===== config.mk =====
export PLATFORM = asap7
export DESIGN_NAME = apb_gpio_arbiter_flat
export DESIGN_NICKNAME = d
export VERILOG_FILES = /design/src/rtl/apb_gpio_arbiter_if.sv /design/src/rtl/apb_gpio_arbiter.sv /design/src/flat_wrapper.sv
export SDC_FILE = /design/constraint.sdc
export NUM_CORES = 1
export LEC_CHECK = 0
export BUFFER_PORTS_ARGS = -buffer_cell BUFx2_ASAP7_75t_R
export CORE_MARGIN = 0.5
export CORE_UTILIZATION = 43
export CORNER = BC
export CTS_CLUSTER_DIAMETER = 5
export DETAILED_ROUTE_END_ITERATION = 10
export GPL_ROUTABILITY_DRIVEN = 0
export PLACE_DENSITY = 0.83
export SYNTH_ARGS = -nofsm -noshare
export SYNTH_HDL_FRONTEND = slang
export SYNTH_SLANG_ARGS = --single-unit

===== constraint.sdc =====
# times in ps, capacitances in fF
create_clock -name PCLK -period 450 [get_ports PCLK]
set_input_delay 45 -clock PCLK [delete_from_list [all_inputs] [get_ports PCLK]]
set_output_delay 45 -clock PCLK [all_outputs]
set_load 2 [all_outputs]

===== src/rtl/apb_gpio_arbiter_if.sv =====
// Bundle of the requester-side handshakes and the APB master bus of apb_gpio_arbiter.
// The "master" modport is the arbiter's view; the "slave" modport is the requester/slave environment's view.
interface apb_gpio_arbiter_if #(
    parameter int ADDR_W = 32,
    parameter int DATA_W = 32
);
    logic              req0;
    logic              req1;
    logic [ADDR_W-1:0] addr0;
    logic [ADDR_W-1:0] addr1;
    logic              write0;
    logic              write1;
    logic [DATA_W-1:0] wdata0;
    logic [DATA_W-1:0] wdata1;
    logic              ack0;
    logic              ack1;
    logic              err;
    logic [DATA_W-1:0] rdata;
    logic              grant;
    logic              busy;
    logic              PSEL;
    logic              PENABLE;
    logic              PWRITE;
    logic [ADDR_W-1:0] PADDR;
    logic [DATA_W-1:0] PWDATA;
    logic [DATA_W-1:0] PRDATA;
    logic              PREADY;

    modport master (
        input  req0, req1, addr0, addr1, write0, write1, wdata0, wdata1,
        input  PRDATA, PREADY,
        output ack0, ack1, err, rdata, grant, busy,
        output PSEL, PENABLE, PWRITE, PADDR, PWDATA
    );

    modport slave (
        output req0, req1, addr0, addr1, write0, write1, wdata0, wdata1,
        output PRDATA, PREADY,
        input  ack0, ack1, err, rdata, grant, busy,
        input  PSEL, PENABLE, PWRITE, PADDR, PWDATA
    );
endinterface


===== src/rtl/apb_gpio_arbiter.sv =====
// Round-robin arbiter that lets two requesters share one APB slave port, with a
// SETUP/ACCESS master sequencer, registered completion pulses and a hung-transfer timeout.
module apb_gpio_arbiter #(
    parameter int ADDR_W         = 32,
    parameter int DATA_W         = 32,
    parameter int TIMEOUT_CYCLES = 16
) (
    input  logic                   PCLK,
    input  logic                   PRESET,
    apb_gpio_arbiter_if.master     bus
);
    localparam logic [7:0] TO_LIMIT = 8'(TIMEOUT_CYCLES);

    typedef enum logic [1:0] {
        S_IDLE   = 2'd0,
        S_SETUP  = 2'd1,
        S_ACCESS = 2'd2
    } state_t;

    state_t            r_state;
    state_t            w_state_next;

    logic              r_psel;
    logic              r_penable;
    logic              r_pwrite;
    logic [ADDR_W-1:0] r_paddr;
    logic [DATA_W-1:0] r_pwdata;
    logic [1:0]        r_ack;
    logic              r_err;
    logic [DATA_W-1:0] r_rdata;
    logic              r_grant;
    logic              r_busy;
    logic              r_rr_last;
    logic [7:0]        r_cnt;

    logic              w_psel_next;
    logic              w_penable_next;
    logic              w_pwrite_next;
    logic [ADDR_W-1:0] w_paddr_next;
    logic [DATA_W-1:0] w_pwdata_next;
    logic [1:0]        w_ack_next;
    logic              w_err_next;
    logic [DATA_W-1:0] w_rdata_next;
    logic              w_grant_next;
    logic              w_busy_next;
    logic              w_rr_last_next;
    logic [7:0]        w_cnt_next;
    logic [7:0]        w_cnt_inc;

    // Requester ports gathered into indexable arrays so selection is by grant id.
    logic [1:0]        w_req;
    logic [1:0]        w_write;
    logic [ADDR_W-1:0] w_addr  [2];
    logic [DATA_W-1:0] w_wdata [2];
    logic [1:0]        w_elig;
    logic              w_pick_valid;
    logic              w_pick;

    assign w_req      = {bus.req1, bus.req0};
    assign w_write    = {bus.write1, bus.write0};
    assign w_addr[0]  = bus.addr0;
    assign w_addr[1]  = bus.addr1;
    assign w_wdata[0] = bus.wdata0;
    assign w_wdata[1] = bus.wdata1;

    // A requester still seeing its ack is holding a stale req; it must not be re-granted.
    genvar gi;
    generate
        for (gi = 0; gi < 2; gi++) begin : g_elig
            assign w_elig[gi] = w_req[gi] & ~r_ack[gi];
        end
    endgenerate

    assign w_pick_valid = |w_elig;
    assign w_pick       = (w_elig == 2'b11) ? ~r_rr_last : w_elig[1];
    assign w_cnt_inc    = r_cnt + 8'd1;

    always_ff @(posedge PCLK) begin
        if (PRESET) begin
            r_state <= S_IDLE;
        end else begin
            r_state <= w_state_next;
        end
    end

    always_comb begin
        w_state_next   = r_state;
        w_psel_next    = r_psel;
        w_penable_next = r_penable;
        w_pwrite_next  = r_pwrite;
        w_paddr_next   = r_paddr;
        w_pwdata_next  = r_pwdata;
        w_ack_next     = 2'b00;
        w_err_next     = 1'b0;
        w_rdata_next   = r_rdata;
        w_grant_next   = r_grant;
        w_busy_next    = r_busy;
        w_rr_last_next = r_rr_last;
        w_cnt_next     = r_cnt;

        case (r_state)
            S_IDLE: begin
                if (w_pick_valid) begin
                    w_grant_next   = w_pick;
                    w_rr_last_next = w_pick;
                    w_paddr_next   = w_addr[w_pick];
                    w_pwrite_next  = w_write[w_pick];
                    w_pwdata_next  = w_wdata[w_pick];
                    w_psel_next    = 1'b1;
                    w_penable_next = 1'b0;
                    w_busy_next    = 1'b1;
                    w_state_next   = S_SETUP;
                end
            end
            S_SETUP: begin
                w_penable_next = 1'b1;
                w_cnt_next     = 8'd0;
                w_state_next   = S_ACCESS;
            end
            S_ACCESS: begin
                if (bus.PREADY) begin
                    if (!r_pwrite) begin
                        w_rdata_next = bus.PRDATA;
                    end
                    w_ack_next[r_grant] = 1'b1;
                    w_err_next          = 1'b0;
                    w_psel_next         = 1'b0;
                    w_penable_next      = 1'b0;
                    w_busy_next         = 1'b0;
                    w_state_next        = S_IDLE;
                end else if (w_cnt_inc == TO_LIMIT) begin
                    // Slave never answered: abort and report the failure to the owner.
                    w_ack_next[r_grant] = 1'b1;
                    w_err_next          = 1'b1;
                    w_rdata_next        = '0;
                    w_psel_next         = 1'b0;
                    w_penable_next      = 1'b0;
                    w_busy_next         = 1'b0;
                    w_state_next        = S_IDLE;
                end else begin
                    w_cnt_next = w_cnt_inc;
                end
            end
            default: begin
                w_psel_next    = 1'b0;
                w_penable_next = 1'b0;
                w_busy_next    = 1'b0;
                w_state_next   = S_IDLE;
            end
        endcase
    end

    always_ff @(posedge PCLK) begin
        if (PRESET) begin
            r_psel    <= 1'b0;
            r_penable <= 1'b0;
            r_pwrite  <= 1'b0;
            r_paddr   <= '0;
            r_pwdata  <= '0;
            r_ack     <= 2'b00;
            r_err     <= 1'b0;
            r_rdata   <= '0;
            r_grant   <= 1'b0;
            r_busy    <= 1'b0;
            r_rr_last <= 1'b1;
            r_cnt     <= 8'd0;
        end else begin
            r_psel    <= w_psel_next;
            r_penable <= w_penable_next;
            r_pwrite  <= w_pwrite_next;
            r_paddr   <= w_paddr_next;
            r_pwdata  <= w_pwdata_next;
            r_ack     <= w_ack_next;
            r_err     <= w_err_next;
            r_rdata   <= w_rdata_next;
            r_grant   <= w_grant_next;
            r_busy    <= w_busy_next;
            r_rr_last <= w_rr_last_next;
            r_cnt     <= w_cnt_next;
        end
    end

    assign bus.PSEL    = r_psel;
    assign bus.PENABLE = r_penable;
    assign bus.PWRITE  = r_pwrite;
    assign bus.PADDR   = r_paddr;
    assign bus.PWDATA  = r_pwdata;
    assign bus.ack0    = r_ack[0];
    assign bus.ack1    = r_ack[1];
    assign bus.err     = r_err;
    assign bus.rdata   = r_rdata;
    assign bus.grant   = r_grant;
    assign bus.busy    = r_busy;

endmodule


===== src/flat_wrapper.sv =====
// flat-port wrapper written by rule: the top's interface ports become plain ports
module apb_gpio_arbiter_flat 
#(
    parameter int ADDR_W         = 32,
    parameter int DATA_W         = 32,
    parameter int TIMEOUT_CYCLES = 16
)
  (PCLK, PRESET, bus_req0, bus_req1, bus_addr0, bus_addr1, bus_write0, bus_write1, bus_wdata0, bus_wdata1, bus_PRDATA, bus_PREADY, bus_ack0, bus_ack1, bus_err, bus_rdata, bus_grant, bus_busy, bus_PSEL, bus_PENABLE, bus_PWRITE, bus_PADDR, bus_PWDATA);
  apb_gpio_arbiter_if #(.ADDR_W(ADDR_W), .DATA_W(DATA_W)) bus_i ();
  input  logic PCLK;
  input  logic PRESET;
  input wire logic [$bits(bus_i.req0)-1:0] bus_req0;
  input wire logic [$bits(bus_i.req1)-1:0] bus_req1;
  input wire logic [$bits(bus_i.addr0)-1:0] bus_addr0;
  input wire logic [$bits(bus_i.addr1)-1:0] bus_addr1;
  input wire logic [$bits(bus_i.write0)-1:0] bus_write0;
  input wire logic [$bits(bus_i.write1)-1:0] bus_write1;
  input wire logic [$bits(bus_i.wdata0)-1:0] bus_wdata0;
  input wire logic [$bits(bus_i.wdata1)-1:0] bus_wdata1;
  input wire logic [$bits(bus_i.PRDATA)-1:0] bus_PRDATA;
  input wire logic [$bits(bus_i.PREADY)-1:0] bus_PREADY;
  output wire logic [$bits(bus_i.ack0)-1:0] bus_ack0;
  output wire logic [$bits(bus_i.ack1)-1:0] bus_ack1;
  output wire logic [$bits(bus_i.err)-1:0] bus_err;
  output wire logic [$bits(bus_i.rdata)-1:0] bus_rdata;
  output wire logic [$bits(bus_i.grant)-1:0] bus_grant;
  output wire logic [$bits(bus_i.busy)-1:0] bus_busy;
  output wire logic [$bits(bus_i.PSEL)-1:0] bus_PSEL;
  output wire logic [$bits(bus_i.PENABLE)-1:0] bus_PENABLE;
  output wire logic [$bits(bus_i.PWRITE)-1:0] bus_PWRITE;
  output wire logic [$bits(bus_i.PADDR)-1:0] bus_PADDR;
  output wire logic [$bits(bus_i.PWDATA)-1:0] bus_PWDATA;
  assign bus_i.req0 = bus_req0;
  assign bus_i.req1 = bus_req1;
  assign bus_i.addr0 = bus_addr0;
  assign bus_i.addr1 = bus_addr1;
  assign bus_i.write0 = bus_write0;
  assign bus_i.write1 = bus_write1;
  assign bus_i.wdata0 = bus_wdata0;
  assign bus_i.wdata1 = bus_wdata1;
  assign bus_i.PRDATA = bus_PRDATA;
  assign bus_i.PREADY = bus_PREADY;
  assign bus_ack0 = bus_i.ack0;
  assign bus_ack1 = bus_i.ack1;
  assign bus_err = bus_i.err;
  assign bus_rdata = bus_i.rdata;
  assign bus_grant = bus_i.grant;
  assign bus_busy = bus_i.busy;
  assign bus_PSEL = bus_i.PSEL;
  assign bus_PENABLE = bus_i.PENABLE;
  assign bus_PWRITE = bus_i.PWRITE;
  assign bus_PADDR = bus_i.PADDR;
  assign bus_PWDATA = bus_i.PWDATA;
  apb_gpio_arbiter #(.ADDR_W(ADDR_W), .DATA_W(DATA_W), .TIMEOUT_CYCLES(TIMEOUT_CYCLES)) u_core (.PCLK(PCLK), .PRESET(PRESET), .bus(bus_i));
endmodule

==> impl_metrics.yaml, run 1 <==
run_status:
  outcome: "finished, final reports clean"
drt:
  vias: 7862
  wl_um: 2230
  drt_first_iter_violations: 122
  drc: 0
  via_per_inst: 7.15
  post_drt_wl_per_cell_um: 2.03
  antenna_left: 0
  first_pass_iters: 4
floorplan:
  die_h_um: 15.5
  die_area_um2: 240
  initial_core_util_pct: 43.8
  pin_count: 271
  dieWidth_um: 15.5
  rows: 53
  fp.coreArea_um2: 206
synth:
  postSynthCellCount: 726
  synth_top_area_cell: "DFFHQNx1"
  synth_common_cells: "OA21x2, DFFHQNx1, INVx1"
  synth_top_area_share_pct: 36.5
  synth-seq-cells: 113
  seq_area_frac_synth_pct: 36.5
  yosysUniqueCellTypes: 37
  avgSynthCellArea_um2: 0.124
  syn_area_um2: 90.4
  ys.flop_type: "DFFHQNx1"
  synth_top_cells_by_area: "DFFHQNx1, OA21x2, OA211x2, AO21x1, INVx1"
  synth_fp_nets: 893
  yosysMostFrequentCell: "OA21x2"
  async_flop_share_pct: 0
  synth_warnings: 1
timing:
  fmax_mhz: 3920
  slew_headroom_pct: 33.6
  maxSlewViolCount: 0
  setup_viol: 0
  worst_pin_slew_ps: 212
  final-hold-violation-count: 0
  tns_ps: 0
  fin_worst_skew_ps: 3.88
  rsz0062_at_grt: "false"
  period_needed_ps: 255
  finalCritPeriodShare_pct: 56.8
hold_path:
  whs_path_depth: 4
  worstHoldStart: "bus_PRDATA[24]"
  min_path_type: "in -> reg"
  holdPathEnd: "u_core.bus.rdata[24]"
worst_setup_path:
  crit_path_start_kind: "flop"
  critical_path_class: "reg -> reg"
  critPathArrivalTime_ps: 302
  r2r_start: "u_core.r_state[1]"
  reg2reg_slack_ps: 195
  r2r_cells: 5
  endpoint_kind: "flop"
  r2r_end: "u_core.bus.rdata[11]"
  crit_path_max_fanout: 18
  required_ps: 497
grt:
  grt_start_max_net_pins: 71
  grt_remaining_overflow: 0
  grt_use_total_pct: 11.2
  grt_pass1_wl_um: 3560
  grt_pass1_vias: 7675
clocking:
  cts_tree: "built"
  htree_num_levels: 4
  insertion_delay_ps: 62
  clkSlewWorstSetupHoldPaths_ps: 13
  cts_max_path_buffers: 2
  cts_resized: 0
  cts_sinks: 113
  clock_tree.root_cell: "BUFx4"
  numCtsBuffers: 17
power:
  pwr_density_cell_mw_per_mm2: 11000
  power.total_w: 0.00127
  p_leak_nw: 72.2
  ir_drop_v: 0.00365
layout:
  fill_cells: 1075
  diodes: 0
  syn_to_final_growth_pct: 28.3
  fin_nets: 1148
  drive_gt1_share_pct: 59.9
placement:
  io_buffers: 270
  dp.final_hpwl_um: 1480
run:
  cap_violations: 0
power breakdown:
group | switching, W | internal [W]
Sequential | 0.0000190 | 0.000437
Combinational | 0.000158 | 0.000173
Clock | 0.000191 | 0.000292
worst max-delay path, stage by stage, from the launching register on:
cell and delay, ps:
DFFHQNx1 65, INVx2 26, AND3x1 68, BUFx3 46, AOI22x1 15, AOI21x1 12
worst max-delay path by stage:
stage / start / end / slack (ps) / depth (start not counted)
CTS: u_core.bus.PWRITE / u_core.bus.rdata[10] / 197 / 5
finish: u_core.r_state[1] / u_core.bus.rdata[11] / 195 / 5
global placement: bus_PREADY / u_core.bus.rdata[14] / 180 / 6
floorplan: PRESET / u_core.bus.PWDATA[13] / 279 / 6
detailed placement: bus_PREADY / u_core.bus.rdata[10] / 178 / 6
global route: u_core.r_state[1] / u_core.bus.rdata[20] / 188 / 5
through the flow:
| stage | cell area [um2] | hold WS [ps] | std cells | setup slack (ps) | util, % |
|---|---|---|---|---|---|
| 3_3_place_gp | 108 | 42.3 | 1036 | 180 | 52.2 |
| 6_report | 116 | 9.13 | 1100 | 195 | 56.2 |
| 4_1_cts | 116 | 8.39 | 1100 | 197 | 56.2 |
| 3_5_place_dp | 108 | 42.6 | 1036 | 178 | 52.2 |
| 5_1_grt | 116 | 6.84 | 1100 | 188 | 56.2 |
| 2_1_floorplan | 90.4 | 37.6 | 726 | 279 | - |
logic make-up (layout without fill, tap and decap cells):
kind of cell | after synthesis | after routing | synth area share [%]
AO/OA/AOI/OAI | 352 | 352 | 42.8
XOR/XNOR | 1 | 1 | 0.178
buffers and inverters | 186 | 454 | 12.3
flip-flops | 113 | 113 | 36.5
AND/OR/NAND/NOR | 74 | 74 | 8.29
timing repair:
action                    4_1_cts  5_1_grt
hold buffers                   32        0
setup buffers                   0        0
hold endpoints to repair       32        0
placed cells by master (no fill, tap or decap), types with 3 or more instances in the layout:
master	instances
AOI22x1	32
INVx3	3
BUFx3	9
AO21x1	67
NOR2x1	3
OA211x2	69
AND2x2	5
OAI21x1	7
INVx5	4
OR4x1	3
OR3x2	30
NAND2x1	9
OR3x1	7
BUFx2	302
BUFx10	16
DFFHQNx1	113
AOI21x1	33
AND3x1	6
OA21x2	133
INVx1	109
cell type report:
| type | count | area [um2] | area share (%) |
|---|---|---|---|
| inverters | 111 | 4.88 | 4.21 |
| well taps | 106 | 3.09 | 2.67 |
| multi-input cells | 427 | 46.3 | 39.9 |
| clock buffers | 21 | 4.39 | 3.79 |
| clock inverters | 11 | 1.50 | 1.30 |
| repair buffers | 311 | 22.8 | 19.7 |
| flip-flops and latches | 113 | 33.0 | 28.4 |
flip-flops by register name, indices dropped and copies added (netlist names):
signal	flops
u_core.bus.PWRITE	1
u_core.bus.PWDATA	32
u_core.r_state	2
u_core.r_rr_last	1
u_core.bus.grant	1
u_core.bus.PSEL	1
u_core.bus.rdata	32
u_core.bus.err	1
u_core.r_cnt	8
u_core.bus.PADDR	32
u_core.r_ack	2
per-layer routing:
layer / wire length [um] / vias to the layer above / share of wire [%] / GRT usage (%)
M4: 304 / 156 / 14 / 5.71
M3: 1010 / 601 / 45 / 21.3
M7: 0 / - / 0 / 0
M1: - / 3045 / - / -
M2: 795 / 4058 / 36 / 24.0
M5: 120 / 2 / 5.4 / 4.28
M6: 0 / 0 / 0 / 0
No activity file was read; power rests on OpenSTA's default activity.
==> inputs of run 2 (changes only) <==
Clock period 450 ps to 242 ps, I/O delays scaled along.
==> impl_metrics.yaml, run 2 (same netlist as run 1, synthesis figures left out) <==
clocking:
  htree_num_levels: 4
  cts_resized: 0
  insertion_delay_ps: 61
  cts_tree: "built"
  cts_max_path_buffers: 2
  clkSlewWorstSetupHoldPaths_ps: 11
  numCtsBuffers: 17
  cts_sinks: 113
  clock_tree.root_cell: "BUFx4"
worst_setup_path:
  crit_path_start_kind: "flop"
  required_ps: 298
  critPathMaxStageDelay_ps: 59
  critical_path_class: "reg -> reg"
  endpoint_kind: "flop"
  r2r_end: "u_core.bus.PWDATA[20]"
  path_cells: "AND2x2 -> BUFx3 -> OA211x2 -> AO21x1 -> OA21x2"
  reg2reg_slack_ps: 18
  r2r_start: "u_core.r_ack[1]"
  r2r_cells: 5
  crit_path_max_fanout: 65
  crit_slowest_cell: "OA211x2"
  critPathArrivalTime_ps: 280
layout:
  seq_area_um2: 33.0
  final_common_cell: "BUFx2"
  drive_gt1_share_pct: 64.3
  mostFrequentLayoutCells: "BUFx2, OA21x2, DFFHQNx1"
  multi_input_area_um2: 46.3
  diodes: 0
  instances_no_fill: 1223
  fill_cells: 961
  syn_to_final_growth_pct: 39.2
  fin_nets: 1272
floorplan:
  die_h_um: 15.5
  rows: 53
  initial_core_util_pct: 43.8
  fp.coreArea_um2: 206
  die_area_um2: 240
  pin_count: 271
  dieWidth_um: 15.5
grt:
  grt_use_total_pct: 12.2
  grt_pass1_vias: 8158
  grt_remaining_overflow: 0
  grt_pass1_wl_um: 3850
  grt_start_max_net_pins: 69
power:
  power.total_w: 0.00249
  ir_drop_v: 0.00598
  p_leak_nw: 79.6
  pwr_density_cell_mw_per_mm2: 19800
drt:
  antenna_left: 0
  drt_first_iter_violations: 120
  wl_um: 2430
  first_pass_iters: 4
  drc: 0
  post_drt_wl_per_cell_um: 1.99
  vias: 8532
  via_per_inst: 6.98
run:
  cap_violations: 0
timing:
  maxSlewViolCount: 0
  final-hold-violation-count: 0
  slew_headroom_pct: 53.6
  fmax_mhz: 4460
  finalCritPeriodShare_pct: 92.7
  worst_pin_slew_ps: 148
  period_needed_ps: 224
  rsz0062_at_grt: "false"
  tns_ps: 0
  fin_worst_skew_ps: 4.03
  setup_viol: 0
hold_path:
  whs_path_depth: 5
  holdPathEnd: "u_core.bus.rdata[30]"
  worstHoldStart: "bus_PRDATA[30]"
  min_path_type: "in -> reg"
placement:
  dp.final_hpwl_um: 1510
  dp_cells: 1043
  io_buffers: 270
run_status:
  outcome: "finished, final reports clean"
[run 2: repair_timing]
| item | 4_1_cts | 5_1_grt |
|---|---|---|
| hold buffers | 137 | 12 |
| hold endpoints to repair | 102 | 12 |
| setup buffers | 0 | 0 |
[run 2: worst max-delay path, delay by kind of cell (launching register included)]
| family | cells | cell delay (ps) |
|---|---|---|
| compound gates | 3 | 94 |
| buf+inv | 1 | 26 |
| flops | 1 | 40 |
| simple gates | 1 | 21 |
[run 2: final cells by class]
type,count,share of cell area (%)
multi-input combinational,427,36.8
sequential,113,26.2
timing repair buffer,435,25.9
clock buffer,27,4.56
inverter,111,3.88
tap,106,2.46
clock inverter,4,0.232
[run 2: how the worst max path moves through the flow]
stage                                 start                    end  slack (ps)  depth (start not counted)
after floorplan             u_core.r_ack[0]   u_core.bus.PADDR[12]          73                          6
after global placement      u_core.r_ack[1]   u_core.bus.PWDATA[7]          50                          5
after detailed placement    u_core.r_ack[1]   u_core.bus.PWDATA[7]          47                          5
after CTS                 u_core.r_state[1]            bus_PENABLE          46                          2
after global routing        u_core.r_ack[1]  u_core.bus.PWDATA[20]          23                          5
final                       u_core.r_ack[1]  u_core.bus.PWDATA[20]          18                          5
[run 2: power breakdown]
part	leakage [nW]	total, W	internal (W)	switching (W)
Sequential	18.3	0.000843	0.000814	0.0000287
Combinational	55.7	0.000667	0.000351	0.000316
Clock	5.66	0.000983	0.000667	0.000317
[run 2: stage by stage]
| step | instance area (um2) | worst slack (ps) | hold slack (ps) | utilization, % |
|---|---|---|---|---|
| 3_5_place_dp | 109 | 46.6 | 39.5 | 52.8 |
| 2_1_floorplan | 90.4 | 73.0 | 27.9 | - |
| 5_1_grt | 126 | 23.1 | 0.109 | 61.0 |
| 6_report | 126 | 17.7 | 2.57 | 61.0 |
| 4_1_cts | 125 | 45.6 | 0.00243 | 60.5 |
| 3_3_place_gp | 109 | 49.9 | 40.0 | 52.8 |
[run 2: metal layers]
metal / routed length, um / GRT usage (%) / vias up
M2: 844 / 26.5 / 4423
M7: 0 / 0 / -
M6: 0 / 0 / 0
M4: 308 / 5.12 / 149
M3: 1160 / 23.6 / 668
M5: 124 / 4.47 / 0
M1: - / - / 3292
==> inputs of run 3 (changes only) <==
Settings changed: RECOVER_POWER set to 25.
==> impl_metrics.yaml, run 3 (same netlist as run 1, synthesis figures left out) <==
hold_path:
  worstHoldStart: "bus_PRDATA[30]"
  min_path_type: "in -> reg"
  whs_path_depth: 5
  holdPathEnd: "u_core.bus.rdata[30]"
worst_setup_path:
  critical_path_class: "reg -> reg"
  crit_slowest_cell: "OA211x2"
  critPathArrivalTime_ps: 280
  r2r_start: "u_core.r_ack[1]"
  endpoint_kind: "flop"
  crit_path_max_fanout: 65
  r2r_cells: 5
  reg2reg_slack_ps: 18
  path_cells: "AND2x2 -> BUFx3 -> OA211x2 -> AO21x1 -> OA21x2"
  crit_path_start_kind: "flop"
  critPathMaxStageDelay_ps: 59
  r2r_end: "u_core.bus.PWDATA[20]"
  required_ps: 298
floorplan:
  die_h_um: 15.5
  pin_count: 271
  die_area_um2: 240
  rows: 53
  dieWidth_um: 15.5
  fp.coreArea_um2: 206
  initial_core_util_pct: 43.8
drt:
  vias: 8532
  first_pass_iters: 4
  drc: 0
  antenna_left: 0
  via_per_inst: 6.98
  post_drt_wl_per_cell_um: 1.99
  wl_um: 2430
  drt_first_iter_violations: 120
clocking:
  numCtsBuffers: 17
  cts_max_path_buffers: 2
  insertion_delay_ps: 61
  postCtsSetupRepairBufs: 0
  clkSlewWorstSetupHoldPaths_ps: 11
  htree_num_levels: 4
  clock_tree.root_cell: "BUFx4"
  cts_resized: 0
  cts_tree: "built"
  cts_sinks: 113
placement:
  dp.final_hpwl_um: 1510
  io_buffers: 270
run_status:
  outcome: "finished, final reports clean"
timing:
  slew_headroom_pct: 53.6
  fmax_mhz: 4460
  tns_ps: 0
  finalCritPeriodShare_pct: 92.7
  worst_pin_slew_ps: 148
  final-hold-violation-count: 0
  maxSlewViolCount: 0
  rsz0062_at_grt: "false"
  fin_worst_skew_ps: 4.03
  period_needed_ps: 224
  setup_viol: 0
layout:
  syn_to_final_growth_pct: 39.2
  diodes: 0
  mostFrequentLayoutCells: "BUFx2, OA21x2, DFFHQNx1"
  final_common_cell: "BUFx2"
  utilization_pct: 61.0
  drive_gt1_share_pct: 64.2
  fin_nets: 1272
power:
  ir_drop_v: 0.00598
  pwr_density_cell_mw_per_mm2: 19800
  p_leak_nw: 79.6
grt:
  grt_pass1_wl_um: 3850
  grt_remaining_overflow: 0
  grt_pass1_vias: 8158
  grt_start_max_net_pins: 69
  grt_use_total_pct: 12.2
run:
  cap_violations: 0
[run 3: changes by cell type in the layout (fill, tap and decap cells not counted)]
cell / change
INVx1: +1
INVx2: -1
[run 3: layer usage]
metal  wire [um]  global-route usage [%]  part of all wire [%]  vias to the layer above
M6             0                       0                     0                        0
M7             0                       0                     0                        -
M2           844                    26.5                    35                     4423
M3          1160                    23.6                    47                      668
M4           308                    5.12                    13                      149
M1             -                       -                     -                     3292
M5           124                    4.47                   5.1                        0
[run 3: how the worst max path moves through the flow]
stage / to / cells after the start / slack (ps) / from
2_1_floorplan: u_core.bus.PADDR[12] / 6 / 73 / u_core.r_ack[0]
3_3_place_gp: u_core.bus.PWDATA[7] / 5 / 50 / u_core.r_ack[1]
3_5_place_dp: u_core.bus.PWDATA[7] / 5 / 47 / u_core.r_ack[1]
4_1_cts: bus_PENABLE / 2 / 46 / u_core.r_state[1]
5_1_grt: u_core.bus.rdata[29] / 6 / 21 / u_core.r_state[1]
6_report: u_core.bus.PWDATA[20] / 5 / 18 / u_core.r_ack[1]
[run 3: repair_timing]
action | 4_1_cts | 5_1_grt
hold endpoints to repair | 102 | 12
hold buffers | 137 | 12
setup endpoints to repair | 0 | 0
[run 3: critical path, delay by kind of cell (launching register included)]
kind	cells	cell delay, ps
AOI/OAI and AO/OA	3	94
buffers and inverters	1	26
DFF	1	40
and+or+nand+nor	1	21
[run 3: power breakdown]
group          switching (W)  leakage [nW]  internal [W]
registers          0.0000286          18.3      0.000814
clock network       0.000317          5.66      0.000667
logic               0.000316          55.6      0.000351
[run 3: stage by stage]
| step | instance area, um2 | hold slack (ps) | total power [W] | instances | worst slack (ps) |
|---|---|---|---|---|---|
| CTS | 125 | 0.00243 | 0.00249 | 1211 | 45.6 |
| global placement | 109 | 40.0 | 0.00147 | 1043 | 49.9 |
| finish | 126 | 2.57 | 0.00249 | 1223 | 17.7 |
| global route | 126 | 0.109 | 0.00255 | 1223 | 20.5 |
| floorplan | 90.4 | 27.9 | 0.00131 | 726 | 73.0 |
| detailed placement | 109 | 39.5 | 0.00147 | 1043 | 46.6 |
[run 3: layout make-up]
| cell class | count | area (um2) |
|---|---|---|
| Fill cell | 962 | 80.6 |
| Multi-Input combinational cell | 427 | 46.3 |
| Sequential cell | 113 | 33.0 |
| Timing Repair Buffer | 435 | 32.5 |
| Clock buffer | 27 | 5.73 |
| Inverter | 111 | 4.87 |
| Tap cell | 106 | 3.09 |
| Clock inverter | 4 | 0.292 |
